**src/rtl/sccb_init_sequencer_if.sv**
```systemverilog
// Bundle of the table-lookup, SCCB pin and status signals around the init sequencer.
// The master modport is the sequencer side; the slave modport is the table/pad/host side.
interface sccb_init_sequencer_if #(
  parameter int IDX_W = 8
);
  logic             start;
  logic [IDX_W-1:0] table_index;
  logic [15:0]      table_data;
  logic [IDX_W-1:0] table_size;
  logic             sccb_scl;
  logic             sccb_sda_oe;
  logic             sccb_sda_in;
  logic             busy;
  logic             done;
  logic             error;

  modport master (
    input  start, table_data, table_size, sccb_sda_in,
    output table_index, sccb_scl, sccb_sda_oe, busy, done, error
  );

  modport slave (
    output start, table_data, table_size, sccb_sda_in,
    input  table_index, sccb_scl, sccb_sda_oe, busy, done, error
  );
endinterface

```
**src/rtl/sccb_init_sequencer.sv**
```systemverilog
// Camera init engine: walks a {reg_addr, reg_data} table and issues one 3-byte SCCB write
// per entry, with power-up wait, delay-tag entries, post-soft-reset delay and optional ACK retry.
module sccb_init_sequencer #(
  parameter int          CLK_HZ       = 25_000_000,
  parameter int          SCCB_HZ      = 100_000,
  parameter logic [7:0]  DEV_ADDR     = 8'h60,
  parameter int          IDX_W        = 8,
  parameter int          PWR_WAIT     = 250_000,
  parameter logic [15:0] DELAY_TAG    = 16'hFFF0,
  parameter int          DELAY_CYC    = 25_000,
  parameter logic [7:0]  SOFT_RST_REG = 8'h12,
  parameter int          ACK_CHECK    = 0,
  parameter int          RETRIES      = 3
) (
  input logic                   clk,
  input logic                   rst_n,
  sccb_init_sequencer_if.master bus
);

  localparam int          Q_CYC    = CLK_HZ / (4 * SCCB_HZ);
  localparam logic [15:0] Q_LAST   = 16'(Q_CYC - 1);
  localparam logic [31:0] PWR_LAST = 32'(PWR_WAIT - 1);
  localparam logic [31:0] DLY_LAST = 32'(DELAY_CYC - 1);
  localparam logic [7:0]  RETRY_MAX = 8'(RETRIES);

  localparam logic [3:0] S_IDLE  = 4'd0;
  localparam logic [3:0] S_PWR   = 4'd1;
  localparam logic [3:0] S_FETCH = 4'd2;
  localparam logic [3:0] S_START = 4'd3;
  localparam logic [3:0] S_TX    = 4'd4;
  localparam logic [3:0] S_STOP  = 4'd5;
  localparam logic [3:0] S_GAP   = 4'd6;
  localparam logic [3:0] S_DLY   = 4'd7;
  localparam logic [3:0] S_DONE  = 4'd8;
  localparam logic [3:0] S_ERR   = 4'd9;

  logic [3:0]       r_state;
  logic [15:0]      r_qcnt;
  logic [1:0]       r_q;
  logic [3:0]       r_bit;
  logic [1:0]       r_byte;
  logic [31:0]      r_cnt;
  logic [7:0]       r_retry;
  logic             r_nack;
  logic [15:0]      r_entry;
  logic [IDX_W-1:0] r_index;
  logic             r_scl;
  logic             r_sda_oe;
  logic             r_busy;
  logic             r_done;
  logic             r_error;

  logic             w_div_run;
  logic             w_tick;
  logic             w_qend;
  logic             w_bus_phase;
  logic [7:0]       w_byte;
  logic             w_bit;
  logic [IDX_W-1:0] w_next_idx;
  logic             w_last;
  logic             w_soft;
  logic             w_scl;
  logic             w_sda_oe;

  assign w_div_run   = (r_state != S_IDLE) && (r_state != S_DONE) && (r_state != S_ERR);
  assign w_tick      = w_div_run && (r_qcnt == Q_LAST);
  assign w_qend      = w_tick && (r_q == 2'd3);
  assign w_bus_phase = (r_state == S_START) || (r_state == S_TX) ||
                       (r_state == S_STOP)  || (r_state == S_GAP);
  assign w_byte      = (r_byte == 2'd0) ? DEV_ADDR :
                       (r_byte == 2'd1) ? r_entry[15:8] : r_entry[7:0];
  assign w_bit       = w_byte[3'd7 - r_bit[2:0]];
  assign w_next_idx  = r_index + 1'b1;
  assign w_last      = (w_next_idx == bus.table_size);
  assign w_soft      = (r_entry[15:8] == SOFT_RST_REG) && r_entry[7];

  // Pin levels for the current quarter; registered below so the pads never see decode glitches.
  always_comb begin
    w_scl    = 1'b1;
    w_sda_oe = 1'b0;
    case (r_state)
      S_START: begin
        w_scl    = (r_q != 2'd3);
        w_sda_oe = (r_q != 2'd0);
      end
      S_TX: begin
        w_scl    = r_q[1];
        w_sda_oe = (r_bit == 4'd8) ? 1'b0 : ~w_bit;
      end
      S_STOP: begin
        w_scl    = (r_q != 2'd0);
        w_sda_oe = (r_q != 2'd3);
      end
      default: begin
        w_scl    = 1'b1;
        w_sda_oe = 1'b0;
      end
    endcase
  end

  always_ff @(posedge clk or negedge rst_n) begin
    if (!rst_n) begin
      r_state  <= S_IDLE;
      r_qcnt   <= '0;
      r_q      <= '0;
      r_bit    <= '0;
      r_byte   <= '0;
      r_cnt    <= '0;
      r_retry  <= '0;
      r_nack   <= 1'b0;
      r_entry  <= '0;
      r_index  <= '0;
      r_scl    <= 1'b1;
      r_sda_oe <= 1'b0;
      r_busy   <= 1'b0;
      r_done   <= 1'b0;
      r_error  <= 1'b0;
    end else begin
      r_scl    <= w_scl;
      r_sda_oe <= w_sda_oe;

      // FETCH realigns the divider so every START/TX/STOP/GAP quarter is exactly Q_CYC long.
      if (!w_div_run || (r_state == S_FETCH) || w_tick)
        r_qcnt <= '0;
      else
        r_qcnt <= r_qcnt + 16'd1;

      if (w_tick && w_bus_phase)
        r_q <= r_q + 2'd1;

      case (r_state)
        S_IDLE, S_DONE, S_ERR: begin
          if (bus.start) begin
            r_index <= '0;
            r_retry <= '0;
            r_cnt   <= '0;
            r_error <= 1'b0;
            if (bus.table_size == '0) begin
              r_state <= S_DONE;
              r_busy  <= 1'b0;
              r_done  <= 1'b1;
            end else begin
              r_state <= S_PWR;
              r_busy  <= 1'b1;
              r_done  <= 1'b0;
            end
          end
        end

        S_PWR: begin
          if (r_cnt == PWR_LAST)
            r_state <= S_FETCH;
          else
            r_cnt <= r_cnt + 32'd1;
        end

        S_FETCH: begin
          r_entry <= bus.table_data;
          r_q     <= '0;
          r_cnt   <= '0;
          r_state <= (bus.table_data == DELAY_TAG) ? S_DLY : S_START;
        end

        S_START: begin
          if (w_qend) begin
            r_state <= S_TX;
            r_bit   <= '0;
            r_byte  <= '0;
            r_nack  <= 1'b0;
          end
        end

        S_TX: begin
          if (w_tick && (r_q == 2'd2) && (r_bit == 4'd8) && (ACK_CHECK != 0) && bus.sccb_sda_in)
            r_nack <= 1'b1;
          if (w_qend) begin
            if (r_bit == 4'd8) begin
              r_bit <= '0;
              if (r_nack || (r_byte == 2'd2))
                r_state <= S_STOP;
              else
                r_byte <= r_byte + 2'd1;
            end else begin
              r_bit <= r_bit + 4'd1;
            end
          end
        end

        S_STOP: begin
          if (w_qend)
            r_state <= S_GAP;
        end

        S_GAP: begin
          if (w_qend) begin
            if (r_nack) begin
              if (r_retry >= RETRY_MAX) begin
                r_state <= S_ERR;
                r_busy  <= 1'b0;
                r_error <= 1'b1;
              end else begin
                r_retry <= r_retry + 8'd1;
                r_state <= S_FETCH;
              end
            end else if (w_soft) begin
              r_cnt   <= '0;
              r_state <= S_DLY;
            end else begin
              r_index <= w_next_idx;
              r_retry <= '0;
              if (w_last) begin
                r_state <= S_DONE;
                r_busy  <= 1'b0;
                r_done  <= 1'b1;
              end else begin
                r_state <= S_FETCH;
              end
            end
          end
        end

        S_DLY: begin
          if (r_cnt == DLY_LAST) begin
            r_index <= w_next_idx;
            r_retry <= '0;
            if (w_last) begin
              r_state <= S_DONE;
              r_busy  <= 1'b0;
              r_done  <= 1'b1;
            end else begin
              r_state <= S_FETCH;
            end
          end else begin
            r_cnt <= r_cnt + 32'd1;
          end
        end

        default: r_state <= S_IDLE;
      endcase
    end
  end

  assign bus.table_index = r_index;
  assign bus.sccb_scl    = r_scl;
  assign bus.sccb_sda_oe = r_sda_oe;
  assign bus.busy        = r_busy;
  assign bus.done        = r_done;
  assign bus.error       = r_error;

endmodule

```
**src/flat_wrapper.sv**
```systemverilog
// flat-port wrapper written by rule: the top's interface ports become plain ports
module sccb_init_sequencer_flat 
#(
  parameter int          CLK_HZ       = 25_000_000,
  parameter int          SCCB_HZ      = 100_000,
  parameter logic [7:0]  DEV_ADDR     = 8'h60,
  parameter int          IDX_W        = 8,
  parameter int          PWR_WAIT     = 250_000,
  parameter logic [15:0] DELAY_TAG    = 16'hFFF0,
  parameter int          DELAY_CYC    = 25_000,
  parameter logic [7:0]  SOFT_RST_REG = 8'h12,
  parameter int          ACK_CHECK    = 0,
  parameter int          RETRIES      = 3
)
  (clk, rst_n, bus_start, bus_table_data, bus_table_size, bus_sccb_sda_in, bus_table_index, bus_sccb_scl, bus_sccb_sda_oe, bus_busy, bus_done, bus_error);
  sccb_init_sequencer_if #(.IDX_W(IDX_W)) bus_i ();
  input logic clk;
  input logic rst_n;
  input wire logic [$bits(bus_i.start)-1:0] bus_start;
  input wire logic [$bits(bus_i.table_data)-1:0] bus_table_data;
  input wire logic [$bits(bus_i.table_size)-1:0] bus_table_size;
  input wire logic [$bits(bus_i.sccb_sda_in)-1:0] bus_sccb_sda_in;
  output wire logic [$bits(bus_i.table_index)-1:0] bus_table_index;
  output wire logic [$bits(bus_i.sccb_scl)-1:0] bus_sccb_scl;
  output wire logic [$bits(bus_i.sccb_sda_oe)-1:0] bus_sccb_sda_oe;
  output wire logic [$bits(bus_i.busy)-1:0] bus_busy;
  output wire logic [$bits(bus_i.done)-1:0] bus_done;
  output wire logic [$bits(bus_i.error)-1:0] bus_error;
  assign bus_i.start = bus_start;
  assign bus_i.table_data = bus_table_data;
  assign bus_i.table_size = bus_table_size;
  assign bus_i.sccb_sda_in = bus_sccb_sda_in;
  assign bus_table_index = bus_i.table_index;
  assign bus_sccb_scl = bus_i.sccb_scl;
  assign bus_sccb_sda_oe = bus_i.sccb_sda_oe;
  assign bus_busy = bus_i.busy;
  assign bus_done = bus_i.done;
  assign bus_error = bus_i.error;
  sccb_init_sequencer #(.CLK_HZ(CLK_HZ), .SCCB_HZ(SCCB_HZ), .DEV_ADDR(DEV_ADDR), .IDX_W(IDX_W), .PWR_WAIT(PWR_WAIT), .DELAY_TAG(DELAY_TAG), .DELAY_CYC(DELAY_CYC), .SOFT_RST_REG(SOFT_RST_REG), .ACK_CHECK(ACK_CHECK), .RETRIES(RETRIES)) u_core (.clk(clk), .rst_n(rst_n), .bus(bus_i));
endmodule
```
**config.mk**
```make
export PLATFORM = ihp-sg13g2
export DESIGN_NAME = sccb_init_sequencer_flat
export DESIGN_NICKNAME = d
export VERILOG_FILES = /design/src/rtl/sccb_init_sequencer_if.sv /design/src/rtl/sccb_init_sequencer.sv /design/src/flat_wrapper.sv
export SDC_FILE = /design/constraint.sdc
export NUM_CORES = 1
export LEC_CHECK = 0
export BUFFER_PORTS_ARGS = -buffer_cell sg13g2_buf_2
export CAP_MARGIN = 10
export CORE_UTILIZATION = 28
export DETAILED_ROUTE_END_ITERATION = 16
export SYNTH_ARGS = -nofsm -noshare
export SYNTH_HDL_FRONTEND = slang
export SYNTH_SLANG_ARGS = --single-unit
```
**constraint.sdc**
```tcl
create_clock -name clk -period 1.5 [get_ports clk]
set_input_delay 0.3 -clock clk [delete_from_list [all_inputs] [get_ports clk]]
set_output_delay 0.3 -clock clk [all_outputs]
set_load 0.1 [all_outputs]
```
Word-level counts from Yosys, hierarchy flattened
Index checks and enable logic that the tools add are counted.
{"block": "classes", "addsub": 7, "n_bitwise": 2, "muxes": 64, "eq_ne": 37, "reduce_logical": 29, "order_cmp": 2}
{"operator": "2-to-1 mux 32 bit", "n": 5}
{"operator": "case mux 32 bit (5 select lines)", "n": 1}
{"operator": "2-to-1 mux 8 bit", "n": 9}
{"operator": "2-to-1 mux 4 bit", "n": 15}
{"operator": "case mux 8 bit (3 select lines)", "n": 2}
{"operator": "adder 32 x 1 -> 32 bit, second input constant", "n": 1}
{"operator": "== test 32 x 15 -> 1 bit, second input constant", "n": 1}
{"operator": "== test 32 x 18 -> 1 bit, second input constant", "n": 1}
{"operator": "case mux 4 bit (8 select lines)", "n": 1}
{"operator": "inequality test 2 bit, second input constant", "n": 9}
{"operator": "adder 16 x 1 -> 16 bit, second input constant", "n": 1}
{"operator": "== test 16 bit, second input constant", "n": 1}
{"operator": "== test 16 x 6 -> 1 bit, second input constant", "n": 1}
{"operator": "== test 4 x 3 -> 1 bit, second input constant", "n": 4}
{"operator": "2-to-1 mux 1 bit", "n": 16}
{"operator": "2-to-1 mux 16 bit", "n": 1}
{"operator": "AND reduction 5 bit", "n": 3}
{"operator": "inequality test 2 x 1 -> 1 bit, second input constant", "n": 7}
{"operator": "== test 4 bit, second input constant", "n": 3}
{"operator": "2-to-1 mux 2 bit", "n": 6}
{"operator": "case mux 1 bit (3 select lines)", "n": 4}
{"operator": "AND reduction 9 bit", "n": 1}
{"operator": "adder 8 x 1 -> 8 bit, second input constant", "n": 1}
{"operator": "== test 4 x 2 -> 1 bit, second input constant", "n": 2}
{"operator": "other kinds (29)", "n": 45}
{"block": "totals", "elab_cells": 155, "register_bits": 97, "input_bits": 28}

Depth between registers and ports, before layout
Gate-level depths: netlist (run 1).
{"block": "depth", "ltp_word": 8, "mapped_depth": 10, "ltp_nobuf": 7}

Worst setup path after synthesis (run 1)
OpenSTA, ideal clock, no wires.
{"block": "synth_path", "path_kind": "register to register", "from": "register u_core.r_index[1], in the netlist u_core.bus.table_index[1]", "to": "register u_core.r_state[3]", "required_ns": 1.382, "synth_period_minus_slack_ns": 1.858, "stages_incl_launch_ff": 11, "path_slack_ns": -0.358, "t_arrival_ns": 1.740, "path_cell_list": "dfrbpq_1 buf_1 and4_1 buf_2 and3_1 buf_1 mux2_1 a21oi_1 nand2_1 o21ai_1 mux2_1"}
{"block": "synth_between", "elab_chain_len": 6, "word_cells_on_any_way": 7, "cone_classes": "add/sub: 1; eq/ne: 1; mux: 5"}
{"item": "start, declared", "line_no": "sccb_init_sequencer.sv:46", "rtl": "logic [IDX_W-1:0] r_index;"}
{"item": "start signal, assigned", "line_no": "sccb_init_sequencer.sv:209", "rtl": "r_index <= w_next_idx;"}
{"item": "start signal, assigned", "line_no": "sccb_init_sequencer.sv:224", "rtl": "r_index <= w_next_idx;"}
{"item": "adder 8 x 1 -> 8 bit *", "line_no": "sccb_init_sequencer.sv:73", "rtl": "assign w_next_idx = r_index + 1'b1;"}
{"item": "== test 8 bit *", "line_no": "sccb_init_sequencer.sv:74", "rtl": "assign w_last = (w_next_idx == bus.table_size);"}
{"item": "2-to-1 mux 4 bit *", "line_no": "sccb_init_sequencer.sv:211, sccb_init_sequencer.sv:226"}
{"item": "2-to-1 mux 4 bit", "line_no": "sccb_init_sequencer.sv:205", "rtl": "end else if (w_soft) begin"}
{"item": "2-to-1 mux 4 bit", "line_no": "sccb_init_sequencer.sv:195", "rtl": "if (w_qend) begin"}
{"item": "case mux 4 bit (8 select lines) *", "line_no": "sccb_init_sequencer.sv:131", "rtl": "case (r_state)"}
{"item": "end signal, assigned", "line_no": "sccb_init_sequencer.sv:161", "rtl": "r_state <= (bus.table_data == DELAY_TAG) ? S_DLY : S_START;"}
{"item": "end, declared", "line_no": "sccb_init_sequencer.sv:37", "rtl": "logic [3:0] r_state;"}
Mark *: on every way between the ends. The rest lies on a longest branch, timed or not. The select of a mux whose other input is x is not followed.
A chain may end at the register's enable or synchronous reset.

Worst setup path in the final report (run 1)
{"block": "layout_path", "from": "register u_core.r_cnt[26]", "to": "register u_core.r_state[2]"}
{"block": "layout_between", "elab_chain_len": 3, "word_cells_on_any_way": 5, "cone_classes": "eq/ne: 4; reduce/logical: 1"}
{"item": "start, declared", "line_no": "sccb_init_sequencer.sv:42", "rtl": "logic [31:0] r_cnt;"}
{"item": "start signal, assigned", "line_no": "sccb_init_sequencer.sv:154", "rtl": "r_cnt <= r_cnt + 32'd1;"}
{"item": "start signal, assigned", "line_no": "sccb_init_sequencer.sv:234", "rtl": "r_cnt <= r_cnt + 32'd1;"}
{"item": "== test 32 x 18 -> 1 bit or == test 32 x 15 -> 1 bit (tied branches)", "line_no": "sccb_init_sequencer.sv:151, sccb_init_sequencer.sv:223"}
{"item": "inequality test 2 x 1 -> 1 bit (no source line)"}
{"item": "AND reduction 9 bit (no source line) *"}
Mark *: on every way between the ends. The rest lies on a longest branch, timed or not.

==> reports/qor.yml, run 1 <==
status:
  status: "finished, violations left"
  violations: "max-fanout violations, negative setup slack"
placed_design:
  port_buffers: 38
  dp_cells: 730
  hpwl_mm: 13.6
  routabilityCongestion: 0.436
synth:
  syn_nets: 628
  synth_cells: 600
  yosysSeqAreaShare_pct: 43.8
  synthDistinctLibCells: 42
  syn_avg_cell_area_um2: 16.4
  yosys_warnings: 1
  synth.cell_area_mm2: 0.00984
  synthFlopType: "dfrbpq_1"
  ys_seq_elements: 88
clocking:
  clock_latency_ps: 300
  clockRootBuffer: "buf_8"
  clkSinkCount: 88
  cts_buffers: 17
  cts-htree-levels: 4
  cts_tree: "done"
  holdBufCountCts: 0
  cts.clk_slew.worst_paths_ps: 30
  cts_buffer_depth: 2
die:
  die_area_mm2: 0.0495
  io_pins: 41
  taps: 0
  die_x_um: 223
  core_mm2: 0.0347
  die_h_um: 223
  num_rows: 49
  initial_core_util_pct: 28.4
timing:
  fin_crit_ps: 1590
  hold_violations: 0
  slew_headroom_pct: 90.9
  fin_skew_ps: 8.40
  setup_tns_ps: -649
  setup_violations: 22
  final_max_slew_viol_count: 0
  fin_worst_hold_slack_ps: 195
  fin_crit_sh_pct: 106
  drv_fanout: 1
  fmax_mhz: 629
  setup_ws_ps: -89.2
  tightest_slew_ps: 229
  grt_setup_unrepaired: "yes"
drt:
  drtIter0Drc: 229
  dr.pass1.iters: 4
  routed-wl-metal4_um: 349
  wl_per_cell_um: 23.3
  wl_metal2_mm: 10.3
  routed_via_density: 6.11
  vias: 4802
  drc: 0
  ant_nets: 0
  wl_mm: 18.3
  wl_metal3_mm: 7.59
worst_setup_path:
  required_ps: 1680
  cp_num_cells: 7
  path_delay_family: "simple AND/OR/NAND/NOR gates"
  startpoint_type: "flop"
  critical-path-max-stage-delay_ps: 270
  path_max_fanout: 3
  worstPathCellList: "or4_2, nand3b_1, or4_1, a221oi_1, nor2b_2, o21ai_1, mux2_1"
  crit_arrival_ps: 1770
  critical_path_buf_inv_count: 0
  cp-end-kind: "flop"
  worst-setup-path-type: "flop to flop"
  reg2reg_depth: 7
  crit_slowest_cell: "or4_2"
flow_run:
  drv_cap: 0
cells_and_area:
  nets: 801
  most-common-layout-cells: "buf_1 (132), o21ai_1 (82), dfrbpq_1 (77)"
  final_common_cell: "buf_1"
  diodes: 0
  final_cells: 786
  utilization_pct: 34.7
  syn2layout_area_growth_pct: 22.3
  layout-drive-gt1-share_pct: 18.7
grt:
  overflow: 0
  antenna_found_initial: 0
  grt_max_degree: 17
  grt_pass1_wl_mm: 29.4
  track_usage_pct: 5.01
  grt_pass1_vias: 4883
min_path:
  hold_depth: 2
  hp-class: "primary input to flop"
power:
  peakVddDrop_uv: 19000
  finalPower_mw: 9.38
  p_per_area_mw_per_mm2: 779
  p_leak_nw: 1480
-- layout make-up --
class | count | area [um^2]
clock inverters | 8 | 43.5
tie cells | 1 | 7.26
clock buffers | 24 | 800
fillers | 2244 | 22600
flip-flops and latches | 88 | 4330
repair buffers | 205 | 1940
inverters | 14 | 76.2
multi-input cells | 446 | 4840
-- repair_timing --
action                                  CTS  global route
setup buffers                            13            13
endpoints found under the setup margin   34            50
gates resized for setup                  20            33
gates cloned                              0             0
pin swaps                                23            41
-- where the power goes --
group          switching, mW  internal [mW]
Combinational           1.50           1.54
Clock                  0.763           1.66
Sequential             0.185           3.72
Total                   2.45           6.93
-- stage by stage --
stage,instance area [um^2],worst slack [ps]
2_1_floorplan,9920,-46.9
3_3_place_gp,10600,-38.1
3_5_place_dp,10600,-39.5
4_1_cts,11700,-62.1
5_1_grt,12000,-160
6_report,12000,-89.2
-- state kept, by name, indices dropped and copies added (netlist names) --
signal                  cells
u_core.bus.busy             1
u_core.bus.done             1
u_core.bus.sccb_scl         1
u_core.bus.sccb_sda_oe      1
u_core.bus.table_index      8
u_core.r_bit                4
u_core.r_byte               2
u_core.r_cnt               32
u_core.r_entry             16
u_core.r_q                  2
u_core.r_qcnt              16
u_core.r_state              4
-- final timing paths --
path,startpoint,to,slack (ps)
min in group asynchronous,rst_n,u_core.r_qcnt[1],220
worst min register to register,u_core.r_bit[3],u_core.r_bit[3],300
max in group asynchronous,rst_n,u_core.r_qcnt[9],850
worst max-delay path,u_core.r_cnt[26],u_core.r_state[2],-90
worst min-delay path,bus_table_data[5],u_core.r_entry[5],200
worst max register to register,u_core.r_cnt[26],u_core.r_state[2],-90
-- cell usage after synthesis, drive strengths merged (3+ instances only) --
| library cell | count | area share, % |
|---|---|---|
| buf | 51 | 7.2 |
| nand3 | 23 | 2.1 |
| a21oi | 25 | 2.4 |
| o21ai | 82 | 7.6 |
| nand2 | 35 | 2.7 |
| dfrbpq | 88 | 44 |
| nor4 | 15 | 2.1 |
| nor3 | 17 | 1.8 |
| or3 | 5 | 0.65 |
| inv | 14 | 0.77 |
| a221oi | 3 | 0.44 |
| mux2 | 23 | 4.2 |
| nand4 | 20 | 2.2 |
| a22oi | 6 | 0.66 |
| and4 | 7 | 1.1 |
| and3 | 7 | 0.90 |
| or2 | 9 | 0.87 |
| a21o | 7 | 0.90 |
| or4 | 5 | 0.76 |
| nor2 | 52 | 3.8 |
| mux4 | 4 | 1.5 |
| and2 | 15 | 1.4 |
| nor2b | 18 | 1.7 |
| xnor2 | 12 | 1.8 |
| nand2b | 26 | 2.5 |
| nand3b | 16 | 2.1 |
| xor2 | 14 | 2.1 |
-- cell families (layout without fill, tap and decap cells) --
family | after synthesis | count (layout) | synth area share (%)
compound gates | 123 | 123 | 11.9
xor+xnor | 26 | 26 | 3.83
buf+inv | 65 | 251 | 8.02
flops | 88 | 88 | 43.8
mux | 27 | 27 | 5.79
other cells | 1 | 1 | 0.0737
simple gates | 270 | 270 | 26.6
-- layer usage --
layer   part of all wire (%)  track usage (%)
Metal3                    41             7.89
Metal4                   1.9                0
Metal5                  0.44                0
Metal2                    56             12.6
No activity file was read; power rests on OpenSTA's default activity.
==> inputs of run 2 (changes only) <==
- PLACE_DENSITY: unset -> 0.44
==> run 2 against run 1 <==
Net effect: global-route usage is 0.55 points higher; die area unchanged; critical path type unchanged; sequential share of layout area decreased by 0.20 points; fmax grew 1.7%; power up 1.2%; the flow still finishes with violations (max-fanout violations, negative setup slack).
==> reports/qor.yml, run 2 (synthesis gave the netlist of run 1 again) <==
drt:
  routed_via_density: 6.11
  vias: 4798
  drtIter0Drc: 237
  wl_per_cell_um: 25.1
  dr.pass1.iters: 4
  ant_nets: 0
  wl_mm: 19.7
  drc: 0
cells_and_area:
  fin_area_mm2: 0.0121
  nets: 801
  layout-drive-gt1-share_pct: 16.3
  largest_reg_flops: 32
  regMostFlops: "u_core.r_cnt"
  multiInputGateArea_mm2: 0.00485
  diodes: 0
  final_common_cell: "buf_1"
  fill_cells: 2298
  most-common-layout-cells: "buf_1 (145), o21ai_1 (82), dfrbpq_1 (81)"
  syn2layout_area_growth_pct: 22.8
  reg_top3: "u_core.r_cnt (32), u_core.r_entry (16), u_core.r_qcnt (16)"
  regArea_mm2: 0.00432
  final_cells: 785
  utilization_pct: 34.9
clocking:
  cts-htree-levels: 4
  clockRootBuffer: "buf_8"
  holdBufCountCts: 0
  cts_tree: "done"
  clkSinkCount: 88
  cts_buffer_depth: 2
  cts.clk_slew.worst_paths_ps: 30
  cts_buffers: 17
  clock_latency_ps: 300
min_path:
  hp-class: "primary input to flop"
die:
  initial_core_util_pct: 28.4
  io_pins: 41
  num_rows: 49
  core_mm2: 0.0347
  die_area_mm2: 0.0495
  die_x_um: 223
  die_h_um: 223
  taps: 0
timing:
  fin_worst_hold_slack_ps: 200
  drv_fanout: 1
  fin_skew_ps: 3.19
  fin_crit_sh_pct: 104
  fin_crit_ps: 1560
  slew_headroom_pct: 90.2
  grt_setup_unrepaired: "yes"
  setup_ws_ps: -62.8
  fmax_mhz: 640
  hold_violations: 0
  final_max_slew_viol_count: 0
  tightest_slew_ps: 244
  setup_violations: 4
  setup_tns_ps: -190
placed_design:
  dp_cells: 746
  hpwl_mm: 15.4
  dp_worst_setup_slack_ps: -182
  routabilityCongestion: 0.448
  placed_area_mm2: 0.0108
  port_buffers: 38
grt:
  grt_pass1_vias: 5006
  grt_max_degree: 17
  track_usage_pct: 5.56
  overflow: 0
  grt_pass1_wl_mm: 31.9
  antenna_found_initial: 0
power:
  p_per_area_mw_per_mm2: 786
  p_leak_nw: 1470
  peakVddDrop_uv: 9850
  finalPower_mw: 9.49
worst_setup_path:
  required_ps: 1680
  worst-setup-path-type: "flop to flop"
  crit_arrival_ps: 1750
  cp-end-kind: "flop"
  path_max_fanout: 3
  startpoint_type: "flop"
flow_run:
  drv_cap: 0
status:
  status: "finished, violations left"
  violations: "max-fanout violations, negative setup slack"
-- run 2: final cells by class --
class	count	share of cell area [%]
multi-input combinational	446	40.1
inverter	14	0.631
clock buffer	23	6.56
clock inverter	8	0.360
tie	1	0.0601
timing repair buffer	205	16.5
sequential	88	35.8
-- run 2: worst paths after layout --
check / start / endpoint / slack (ps) / depth (start not counted)
min in group asynchronous: rst_n / u_core.r_cnt[20] / 390 / 2
worst max register to register: u_core.r_cnt[23] / u_core.r_state[0] / -60 / 8
max in group asynchronous: rst_n / u_core.r_entry[9] / 820 / 3
worst min-delay path: bus_table_data[12] / u_core.r_entry[12] / 200 / 2
worst max-delay path: u_core.r_cnt[23] / u_core.r_state[0] / -60 / 8
worst min register to register: u_core.r_bit[3] / u_core.r_bit[3] / 310 / 2
-- run 2: worst max-delay path, cell delays in order, from the launching register on --
cell      delay [ps]
dfrbpq_1         180
nor4_2           180
buf_2            120
nand3b_1         100
or4_1            230
a221oi_1         180
nor2b_2          160
o21ai_1          130
mux2_1           160
-- run 2: where the power goes --
group	switching (mW)	internal, mW	total (mW)
Sequential	0.167	3.72	3.88
Combinational	1.57	1.62	3.19
Clock	0.766	1.66	2.42
Total	2.50	6.99	9.49
-- run 2: timing repair --
action                                  in CTS  in global routing
resized for setup                           28                 16
endpoints found under the setup margin      45                 47
cloned                                       0                  0
setup buffers                                8                  4
pin swaps                                   32                 47
-- run 2: per-layer routing --
layer / track usage [%] / up-vias / wire, um
Metal3: 8.70 / 77 / 8550
Metal1: - / 2541 / -
Metal2: 14.1 / 2180 / 10800
Metal4: 0.0266 / 0 / 372
Metal5: 0 / - / 0
==> inputs of run 3 (changes only) <==
- CTS_CLUSTER_SIZE: unset -> 5
- RECOVER_POWER: unset -> 25
- SETUP_SLACK_MARGIN: unset -> 0.2
==> run 3 against run 2 <==
Net effect: the run still ends with max-fanout violations, negative setup slack unresolved; setup slack better by 24 ps; global-route usage decreased by 0.10 points; fmax is 1.6% higher; critical path depth is 1 lower.
==> reports/qor.yml, run 3 (synthesis gave the netlist of run 1 again) <==
cells_and_area:
  final_cells: 797
  fill_cells: 2271
  syn2layout_area_growth_pct: 24.1
  most-common-layout-cells: "buf_1 (150), o21ai_1 (82), dfrbpq_1 (76)"
  nets: 812
  regMostFlops: "u_core.r_cnt"
  reg_top3: "u_core.r_cnt (32), u_core.r_entry (16), u_core.r_qcnt (16)"
  diodes: 0
  final_common_cell: "buf_1"
  layout-drive-gt1-share_pct: 18.3
  utilization_pct: 35.2
  largest_reg_flops: 32
die:
  die_x_um: 223
  core_mm2: 0.0347
  taps: 0
  io_pins: 41
  die_area_mm2: 0.0495
  num_rows: 49
  die_h_um: 223
  initial_core_util_pct: 28.4
timing:
  slew_headroom_pct: 90.3
  fmax_mhz: 650
  setup_violations: 14
  tightest_slew_ps: 242
  fin_crit_sh_pct: 103
  hold_violations: 0
  fin_skew_ps: 6.76
  setup_ws_ps: -38.4
  final_max_slew_viol_count: 0
  fin_crit_ps: 1540
  grt_setup_unrepaired: "yes"
  drv_fanout: 1
worst_setup_path:
  worstPathCellList: "or4_2, nand3b_1, or4_1, a221oi_1, nor2b_2, o21ai_1, mux2_1"
  startpoint_type: "flop"
  required_ps: 1680
  path_max_fanout: 3
  critical-path-max-stage-delay_ps: 270
  crit_arrival_ps: 1720
  crit_slowest_cell: "or4_2"
  cp-end-kind: "flop"
  worst-setup-path-type: "flop to flop"
clocking:
  clockRootBuffer: "buf_8"
  cts.clk_slew.worst_paths_ps: 30
  cts-htree-levels: 4
  clkSinkCount: 88
  cts_buffer_depth: 2
  cts_tree: "done"
  cts_buffers: 17
  clock_latency_ps: 300
  holdBufCountCts: 0
power:
  p_leak_nw: 1470
  p_seq_share_pct: 40.1
  peakVddDrop_uv: 51900
  p_comb_share_pct: 34.8
  power.share.switching_pct: 26.2
  p_per_area_mw_per_mm2: 794
  clkPwrFrac_pct: 25.2
  p_int_mw: 7.16
  p_sw_mw: 2.54
flow_run:
  drv_cap: 0
drt:
  ant_nets: 0
  wl_per_cell_um: 24.6
  wl_metal3_mm: 8.36
  wl_metal2_mm: 11.0
  dr.pass1.iters: 4
  wl_mm: 19.6
  vias: 4752
  drtIter0Drc: 254
  routed-wl-metal4_um: 183
  drc: 0
  routed_via_density: 5.96
grt:
  track_usage_pct: 5.46
  overflow: 0
  grt_max_degree: 17
  grt_pass1_vias: 4912
  antenna_found_initial: 0
  grt_pass1_wl_mm: 31.4
status:
  status: "finished, violations left"
  violations: "max-fanout violations, negative setup slack"
placed_design:
  routabilityCongestion: 0.436
  dp_worst_setup_slack_ps: -151
  port_buffers: 38
  hpwl_mm: 15.1
  dp_cells: 735
min_path:
  hp-class: "primary input to flop"
## run 3: cell count changes in the layout (fill, tap and decap cells not counted), sizes merged
cell | before | now
buf | 228 | 240
## run 3: final cells by class
| cell class | count | area [um^2] | area share [%] |
|---|---|---|---|
| multi-input cells | 446 | 4880 | 40.0 |
| flip-flops and latches | 88 | 4330 | 35.5 |
| repair buffers | 216 | 2080 | 17.0 |
| clock buffers | 24 | 800 | 6.55 |
| inverters | 14 | 76.2 | 0.624 |
| clock inverters | 8 | 43.5 | 0.356 |
| tie cells | 1 | 7.26 | 0.0594 |
## run 3: critical path, delay by kind of cell (launching register included)
family	cells	cell delay, ps
flip-flops	1	180
AND/OR/NAND/NOR	4	760
multiplexers	1	160
AO/OA/AOI/OAI	2	310
## run 3: what timing repair did
action | 4_1_cts | 5_1_grt
gates cloned | 0 | 0
pin swaps | 29 | 25
gates resized for setup | 31 | 23
setup endpoints to repair | 61 | 79
setup buffers | 19 | 11
## run 3: power groups by stage
stage          clock [mW]  sequential [mW]  combinational, mW
2_1_floorplan           0             4.04               1.79
3_3_place_gp            0             3.90               2.63
3_5_place_dp            0             3.90               2.66
4_1_cts              2.49             3.88               3.16
5_1_grt              2.58             3.92               3.65
6_report             2.44             3.88               3.37
## run 3: final timing paths
check / startpoint / to / slack [ps] / depth (start not counted)
setup / recovery: u_core.r_cnt[26] / u_core.r_state[2] / -40 / 7
hold / removal: bus_table_data[8] / u_core.r_entry[8] / 200 / 2
setup reg to reg: u_core.r_cnt[26] / u_core.r_state[2] / -40 / 7
hold reg to reg: u_core.r_bit[3] / u_core.r_bit[3] / 300 / 2
max in group asynchronous: rst_n / u_core.bus.table_index[2] / 580 / 3
min in group asynchronous: rst_n / u_core.r_qcnt[3] / 370 / 1
## run 3: through the flow
step / hold WS [ps] / setup TNS, ps / power, mW / cell area [um^2]
3_5_place_dp: 298 / -2200 / 6.55 / 10800
2_1_floorplan: 270 / -106 / 5.83 / 10000
6_report: 195 / -355 / 9.70 / 12200
5_1_grt: 167 / -4700 / 10.2 / 12200
4_1_cts: 164 / -325 / 9.53 / 12000
3_3_place_gp: 297 / -785 / 6.53 / 10800
## run 3: layer usage
layer   vias to the layer above  part of all wire, %  GRT usage [%]
Metal1                     2564                    -              -
Metal5                        -                    0              0
Metal2                     2146                   56           13.7
Metal4                        0                 0.93              0
Metal3                       42                   43           8.62
